--- config.mk ---
export PLATFORM = asap7
export DESIGN_NAME = ysyx_22041207_hazard_ctrl
export DESIGN_NICKNAME = d
export VERILOG_FILES = /design/src/rtl/ysyx_22041207_pipe_pkg.sv /design/src/rtl/ysyx_22041207_hazard_detect.sv /design/src/rtl/ysyx_22041207_hazard_ctrl.sv
export SDC_FILE = /design/constraint.sdc
export NUM_CORES = 1
export LEC_CHECK = 0
export BUFFER_PORTS_ARGS = -buffer_cell BUFx2_ASAP7_75t_R
export CAP_MARGIN = 20
export CORE_ASPECT_RATIO = 1.2
export CORE_UTILIZATION = 39
export CORNER = WC
export CTS_BUF_LIST = BUFx16f_ASAP7_75t_R
export DETAILED_ROUTE_END_ITERATION = 8
export PLACE_DENSITY_LB_ADDON = 0.1
export RECOVER_POWER = 100
export SLEW_MARGIN = 0
export SYNTH_ARGS = -nofsm -noshare
export SYNTH_HDL_FRONTEND = slang
export SYNTH_SLANG_ARGS = --single-unit
--- constraint.sdc ---
# times in ps, capacitances in fF
create_clock -name clk -period 370 [get_ports clk]
set_clock_uncertainty 10 [all_clocks]
set_input_delay 37 -clock clk [delete_from_list [all_inputs] [get_ports clk]]
set_output_delay 37 -clock clk [all_outputs]
set_load 1 [all_outputs]
--- src/rtl/ysyx_22041207_pipe_pkg.sv ---
// rtl/ysyx_22041207_pipe_pkg.sv - sequencer state encoding, stall cause codes and register constants
package ysyx_22041207_pipe_pkg;

  typedef enum logic [1:0] {
    ST_RUN      = 2'd0,
    ST_LU_STALL = 2'd1,
    ST_DRAIN    = 2'd2
  } state_e;

  typedef enum logic [2:0] {
    CAUSE_NONE     = 3'd0,
    CAUSE_LOAD_USE = 3'd1,
    CAUSE_REDIRECT = 3'd2,
    CAUSE_TRAP     = 3'd3,
    CAUSE_LSU      = 3'd4,
    CAUSE_IFU      = 3'd5
  } cause_e;

  localparam logic [4:0] REG_X0 = 5'd0;

endpackage

--- src/rtl/ysyx_22041207_hazard_detect.sv ---
// rtl/ysyx_22041207_hazard_detect.sv - combinational load-use comparator between EX load and ID operands
module ysyx_22041207_hazard_detect
  import ysyx_22041207_pipe_pkg::*;
(
  input  logic [4:0] id_rs1addr,
  input  logic [4:0] id_rs2addr,
  input  logic       id_use_rs1,
  input  logic       id_use_rs2,
  input  logic [4:0] ex_rwaddr,
  input  logic       ex_writeRD,
  input  logic       ex_memoryReadWen,
  output logic       lu_hit
);

  logic ex_load_wr;
  logic rs1_match;
  logic rs2_match;

  // x0 is hardwired to zero, so a load "writing" it never creates a dependency
  assign ex_load_wr = ex_memoryReadWen & ex_writeRD & (ex_rwaddr != REG_X0);
  assign rs1_match  = id_use_rs1 & (id_rs1addr == ex_rwaddr);
  assign rs2_match  = id_use_rs2 & (id_rs2addr == ex_rwaddr);
  assign lu_hit     = ex_load_wr & (rs1_match | rs2_match);

endmodule

--- src/rtl/ysyx_22041207_hazard_ctrl.sv ---
// rtl/ysyx_22041207_hazard_ctrl.sv - pipeline stall/flush sequencer for the 5-stage core
// Optional perf counters enabled by defining HAZARD_CTRL_PERF_EN.
module ysyx_22041207_hazard_ctrl
  import ysyx_22041207_pipe_pkg::*;
#(
  parameter int LOAD_USE_STALL = 1,
  parameter int TRAP_DRAIN     = 2,
  parameter int PERF_W         = 32
) (
  input  logic              clk,
  input  logic              rst_n,
  input  logic [4:0]        id_rs1addr,
  input  logic [4:0]        id_rs2addr,
  input  logic              id_use_rs1,
  input  logic              id_use_rs2,
  input  logic [4:0]        ex_rwaddr,
  input  logic              ex_writeRD,
  input  logic              ex_memoryReadWen,
  input  logic              ex_redirect,
  input  logic              ex_trap,
  input  logic              ifu_busy,
  input  logic              lsu_busy,
  output logic              pc_stall,
  output logic              if_id_bubble,
  output logic              if_id_flush,
  output logic              id_ex_bubble,
  output logic              id_ex_flush,
  output logic              ex_mem_bubble,
  output logic              ex_mem_flush,
  output logic [2:0]        stall_cause,
  output logic [PERF_W-1:0] perf_stall_cycles,
  output logic [PERF_W-1:0] perf_flush_count
);

  localparam logic [2:0] LU_CNT   = 3'(LOAD_USE_STALL - 1);
  localparam logic [2:0] TRAP_CNT = 3'(TRAP_DRAIN - 1);

  state_e     state_q, state_d;
  logic [2:0] cnt_q, cnt_d;
  cause_e     cause_d;
  logic       lu_hit;

  ysyx_22041207_hazard_detect u_detect (
    .id_rs1addr       (id_rs1addr),
    .id_rs2addr       (id_rs2addr),
    .id_use_rs1       (id_use_rs1),
    .id_use_rs2       (id_use_rs2),
    .ex_rwaddr        (ex_rwaddr),
    .ex_writeRD       (ex_writeRD),
    .ex_memoryReadWen (ex_memoryReadWen),
    .lu_hit           (lu_hit)
  );

  always_ff @(posedge clk or negedge rst_n) begin
    if (!rst_n) begin
      state_q <= ST_RUN;
      cnt_q   <= 3'd0;
    end else begin
      state_q <= state_d;
      cnt_q   <= cnt_d;
    end
  end

  always_comb begin
    state_d       = state_q;
    cnt_d         = cnt_q;
    cause_d       = CAUSE_NONE;
    pc_stall      = 1'b0;
    if_id_bubble  = 1'b0;
    if_id_flush   = 1'b0;
    id_ex_bubble  = 1'b0;
    id_ex_flush   = 1'b0;
    ex_mem_bubble = 1'b0;
    ex_mem_flush  = 1'b0;
    // Pipeline registers have no reset of their own; keep them cleared while reset is held
    if (!rst_n) begin
      if_id_flush  = 1'b1;
      id_ex_flush  = 1'b1;
      ex_mem_flush = 1'b1;
      state_d      = ST_RUN;
      cnt_d        = 3'd0;
    end else if (lsu_busy) begin
      pc_stall      = 1'b1;
      if_id_bubble  = 1'b1;
      id_ex_bubble  = 1'b1;
      ex_mem_bubble = 1'b1;
      cause_d       = CAUSE_LSU;
    end else if (ex_trap) begin
      pc_stall    = 1'b1;
      if_id_flush = 1'b1;
      id_ex_flush = 1'b1;
      cause_d     = CAUSE_TRAP;
      if (TRAP_DRAIN > 1) begin
        state_d = ST_DRAIN;
        cnt_d   = TRAP_CNT;
      end else begin
        state_d = ST_RUN;
        cnt_d   = 3'd0;
      end
    end else if (ex_redirect) begin
      if_id_flush = 1'b1;
      id_ex_flush = 1'b1;
      cause_d     = CAUSE_REDIRECT;
      state_d     = ST_RUN;
      cnt_d       = 3'd0;
    end else if (state_q == ST_DRAIN) begin
      pc_stall    = 1'b1;
      if_id_flush = 1'b1;
      cause_d     = CAUSE_TRAP;
      cnt_d       = cnt_q - 3'd1;
      if (cnt_q <= 3'd1) begin
        state_d = ST_RUN;
        cnt_d   = 3'd0;
      end
    end else if ((state_q == ST_LU_STALL) || lu_hit) begin
      pc_stall     = 1'b1;
      if_id_bubble = 1'b1;
      id_ex_flush  = 1'b1;
      cause_d      = CAUSE_LOAD_USE;
      // cnt counts the stall cycles still owed after the current one
      if (state_q == ST_LU_STALL) begin
        cnt_d = cnt_q - 3'd1;
        if (cnt_q <= 3'd1) begin
          state_d = ST_RUN;
          cnt_d   = 3'd0;
        end
      end else if (LOAD_USE_STALL > 1) begin
        state_d = ST_LU_STALL;
        cnt_d   = LU_CNT;
      end
    end else if (ifu_busy) begin
      pc_stall    = 1'b1;
      if_id_flush = 1'b1;
      cause_d     = CAUSE_IFU;
    end
  end

  assign stall_cause = cause_d;

`ifdef HAZARD_CTRL_PERF_EN
  logic [PERF_W-1:0] stall_cnt_q, stall_cnt_d;
  logic [PERF_W-1:0] flush_cnt_q, flush_cnt_d;

  always_comb begin
    stall_cnt_d = stall_cnt_q;
    flush_cnt_d = flush_cnt_q;
    if (pc_stall) begin
      stall_cnt_d = stall_cnt_q + 1'b1;
    end
    if ((ex_trap | ex_redirect) & ~lsu_busy) begin
      flush_cnt_d = flush_cnt_q + 1'b1;
    end
  end

  always_ff @(posedge clk or negedge rst_n) begin
    if (!rst_n) begin
      stall_cnt_q <= '0;
      flush_cnt_q <= '0;
    end else begin
      stall_cnt_q <= stall_cnt_d;
      flush_cnt_q <= flush_cnt_d;
    end
  end

  assign perf_stall_cycles = stall_cnt_q;
  assign perf_flush_count  = flush_cnt_q;
`else
  assign perf_stall_cycles = '0;
  assign perf_flush_count  = '0;
`endif

endmodule

# Word level (Yosys, flattened, before mapping)
# Index checks and enable logic that the tools add are counted.
# W data, S select, Z words.
dict set report classes {
  n_mux 49
  n_reduce_logical 3
  bitwise_logic 6
  addsub 1
  eq_ne 7
  order_cmp 1
}
# op n
set ops {}
lappend ops {{$mux W3} 15}
lappend ops {{$mux W1} 26}
lappend ops {{$mux W2} 8}
lappend ops {{$eq A5 B5 Y1} 2}
lappend ops {{$ne A5 B1 Y1 const B} 2}
lappend ops {{$and A1 B1 Y1} 5}
lappend ops {{$reduce_bool A5 Y1} 1}
lappend ops {{$le A3 B1 Y1 const B} 1}
lappend ops {{$reduce_and A3 Y1} 1}
lappend ops {{$sub A3 B1 Y3 const B} 1}
lappend ops {{$eq A2 B1 Y1 const B} 1}
lappend ops {{$eq A2 B2 Y1 const B} 1}
lappend ops {{$ne A2 B2 Y1 const B} 1}
lappend ops {{$logic_or A1 B1 Y1} 1}
lappend ops {{$or A1 B1 Y1} 1}
dict set report word_totals {
  wordCells 69
  output_inout_bits 74
  inputBits 25
  register_bits 5
}

# Logic depth before layout (Yosys ltp)
dict set report logic_depth {
  word_depth 11
  ltp_mapped 6
  mapped_depth_nobuf 5
}

# Modules after synthesis
# Synthesis repeated with hierarchy kept, for this count alone.
dict set report hier_totals {
  hier_cells 130
  hier_area_um2 12.480
}
# mod instances area_per_inst_um2 cells_each seq_area_each_um2
set modules_own_cells {}
lappend modules_own_cells {ysyx_22041207_hazard_ctrl 1 10.162 113 1.516}
lappend modules_own_cells {ysyx_22041207_hazard_detect 1 2.318 17 0.000}

# Worst setup path after synthesis
# No wires, ideal clock.
dict set report synth_path {
  kind {register to output}
  from {reg state_q[1]}
  to {out stall_cause[0]}
  t_arrival_ps 259.7
  path_buffers 0
  t_required_ps 323.0
  path_slack_ps 63.3
  path_stages_with_launch 5
  cell_sequence {DFFASRHQNx1 -> INVx1 -> OA21x2 -> OA211x2 -> AO21x2}
}
dict set report synth_via {
  elab_chain_cells 8
  elab_cells_between_ends 9
  classes_between {2 x eq/ne; 6 x mux; 1 x reduce/logical}
}
# element line_no
set synth_lines {}
lappend synth_lines {{start, declared} ysyx_22041207_hazard_ctrl.sv:38} ;# state_e state_q, state_d;
lappend synth_lines {{start signal, assigned} ysyx_22041207_hazard_ctrl.sv:59} ;# state_q <= state_d;
lappend synth_lines {{$eq A2 B1 Y1} ysyx_22041207_hazard_ctrl.sv:115} ;# end else if ((state_q == ST_LU_STALL) || lu_hit) begin
lappend synth_lines {{$logic_or A1 B1 Y1} ysyx_22041207_hazard_ctrl.sv:115}
lappend synth_lines {{$mux W3} ysyx_22041207_hazard_ctrl.sv:115}
lappend synth_lines {{$mux W3 *} ysyx_22041207_hazard_ctrl.sv:106} ;# end else if (state_q == ST_DRAIN) begin
lappend synth_lines {{$mux W3 *} ysyx_22041207_hazard_ctrl.sv:100} ;# end else if (ex_redirect) begin
lappend synth_lines {{$mux W3 *} ysyx_22041207_hazard_ctrl.sv:88} ;# end else if (ex_trap) begin
lappend synth_lines {{$mux W3 *} ysyx_22041207_hazard_ctrl.sv:82} ;# end else if (lsu_busy) begin
lappend synth_lines {{$mux W3 *} ysyx_22041207_hazard_ctrl.sv:76} ;# if (!rst_n) begin
lappend synth_lines {{end, declared} ysyx_22041207_hazard_ctrl.sv:30} ;# output logic [2:0] stall_cause,
# Mark *: on every way between the ends. The rest lies on a longest branch, timed or not.

# Final worst setup path
# Same ends and word-level chain as after synthesis.

==> results.cfg <==
[layout]
fin_nets = 203
mostFrequentLayoutCells = TIELOx1 (64), BUFx2 (36), INVx1 (8)
area_growth_pct = 24.0
layout_commonest_cell = TIELOx1
final_cells = 222
final_area_sq_um = 16.0
layout-drive-gt1-share = 0.364
n_antenna_cell = 0

[floorplanning]
row_count = 23
die_h_um = 8.30
die-area_sq_um = 60.2
die_w_um = 7.25
io_pins = 99
start_util = 0.401
coreArea_sq_um = 32.2

[clock_tree]
cts_buffer_depth = 2
cts-root-buf = BUFx16f
numCtsBuffers = 3
insertion_delay_ps = 47
ctsHtreeMaxLevel = 1
cts_tree = done
cts.sinks = 4
clk_pin_slew_ps = 9

[run]
maxCapViolations = 0

[timing]
maxSlewHeadroom = 0.790
hold_viol_final = 0
setup_tns_ps = 0
rsz0062_at_grt = true
fin_crit_ps = 367
fin_crit_sh = 0.992
finalSetupViolCount = 0
final.setup.worst_slack_ps = 3.06
worstMarginPinSlew_ps = 67.3
slew_violations = 0
maxClockFrequency_mhz = 2730

[critical_path]
critPathLaunchType = register
cp.required_ps = 323
crit_type = register to primary output
r2r_end = cnt_q[1]$_DFFE_PN0P_
arrival_ps = 320
r2r-start = state_q[1]$_DFFE_PN0P_
end_kind = primary output
cp_max_fo = 3
rrSetupSlack_ps = 61
reg2reg_depth = 6

[placed_design]
port-buffer-count = 34
dp_hpwl_um = 274
post-place-ws_ps = 14.7
gp_congestion = 0.509
dpl_cell_area_sq_um = 14.8
placed_cells = 216

[pwr]
ir_drop_uv = 4920
pwr_density_cell_nw_per_um2 = 5100
p_leak_nw = 146

[detailed_routing]
viasPerCell = 4.65
routedWlPerCell_um = 1.34
antenna_left = 0
firstDrtPassIters = 2
post-route-drc-count = 0
wl_um = 298
first_iter_violations = 26
via_count = 1032

[synthesis]
synth_area_leaders = BUFx2 (38%), DFFASRHQNx1 (12%), XNOR2x1 (6.8%)
yosys.area.top_type = BUFx2
synth_cell_types = 26
syn_area_per_cell_sq_um = 0.0950
synth_area_sq_um = 12.9
synth_top_cell_area_share = 0.378
yosysWarningCount = 1
postSynthCellCount = 136
yosysSeqAreaShare = 0.117
synth_seq_cells = 4

[global_route]
grt-ovfl-total = 0
grt_pass1_wl_um = 454
grt_max_degree = 11
grt_pass1_vias = 1089
track_usage = 0.0609

[worst_hold_path]
hold_path.class = primary input to asynchronous set/reset pin

[run_status]
status = completed
flip-flops by register name (all words and copies together) (netlist names):
name / cells
cnt_q: 3
state_q: 1
layer usage:
metal | vias up | GRT usage | wire length (um)
M1 | 388 | - | -
M2 | 461 | 0.0863 | 72
M3 | 123 | 0.114 | 124
M4 | 60 | 0.0569 | 52
M5 | 0 | 0.0471 | 48
M6 | 0 | 0 | 0
M7 | - | 0 | 0
worst max-delay path: stages, from the launching register on:
cell,delay (ps)
DFFASRHQNx1,93
INVx1,25
OA21x2,39
OA211x2,48
AO21x2,41
BUFx3,28
kinds of logic after synthesis:
logic type,Yosys count,synth area share
DFF,4,0.117
xor gates and xnor gates,9,0.117
other,2,0.00677
and+or+nand+nor,25,0.182
AOI/OAI and AO/OA,20,0.165
buffers and inverters,76,0.412
report_power, final:
part	internal (mW)	switching, mW
sequential	0.00695	0.000524
combinational	0.0110	0.0119
clock	0.0435	0.00765
total	0.0615	0.0201
stage by stage:
stage | total power [mW] | utilization | hold slack, ps
floorplan | 0.0309 | - | -1.25
global placement | 0.0295 | 0.460 | 27.5
detailed placement | 0.0295 | 0.460 | 27.4
CTS | 0.0815 | 0.495 | 2.50
global route | 0.0850 | 0.498 | 4.02
finish | 0.0817 | 0.498 | 3.74
area by class of cell:
type,instances,area [sq um]
clock buffers,3,0.962
repair buffers,39,2.89
inverters,8,0.350
well taps,46,1.34
flip-flops and latches,4,1.52
multi-input cells,54,5.99
fillers,221,16.2
tie cells,68,2.97
cell usage after synthesis:
library cell and count:
BUFx2 67, INVx1 8, NAND2x1 6, OA21x2 6, XNOR2x1 5, AO32x1 4
DFFASRHQNx1 4, XNOR2x2 4, AND2x2 3, AND3x1 3, AO21x1 3, OA211x2 3
OR3x1 3, AND4x2 2, AO21x2 2, NOR2x1 2, OR5x1 2, AND3x2 1
AND4x1 1, AOI21x1 1, BUFx3 1, OAI21x1 1, OR2x2 1, OR4x1 1
TIEHIx1 1, TIELOx1 1
repair_timing:
action,CTS,global route
endpoints found under the hold margin,1,0
hold buffers,1,0
setup buffers,1,1
pin swaps,0,2
resized for setup,1,2
endpoints found under the setup margin,3,3
worst max-delay path by stage:
stage                           startpoint        endpoint  slack (ps)
floorplan           state_q[1]$_DFFE_PN0P_  stall_cause[0]          63
global placement              ex_rwaddr[3]        pc_stall          14
detailed placement            ex_rwaddr[4]        pc_stall          15
CTS                 state_q[1]$_DFFE_PN0P_  stall_cause[0]         0.1
global route        state_q[1]$_DFFE_PN0P_  stall_cause[0]          -5
finish              state_q[1]$_DFFE_PN0P_  stall_cause[0]           3
Note: power is estimated with default switching activity, not from simulation.
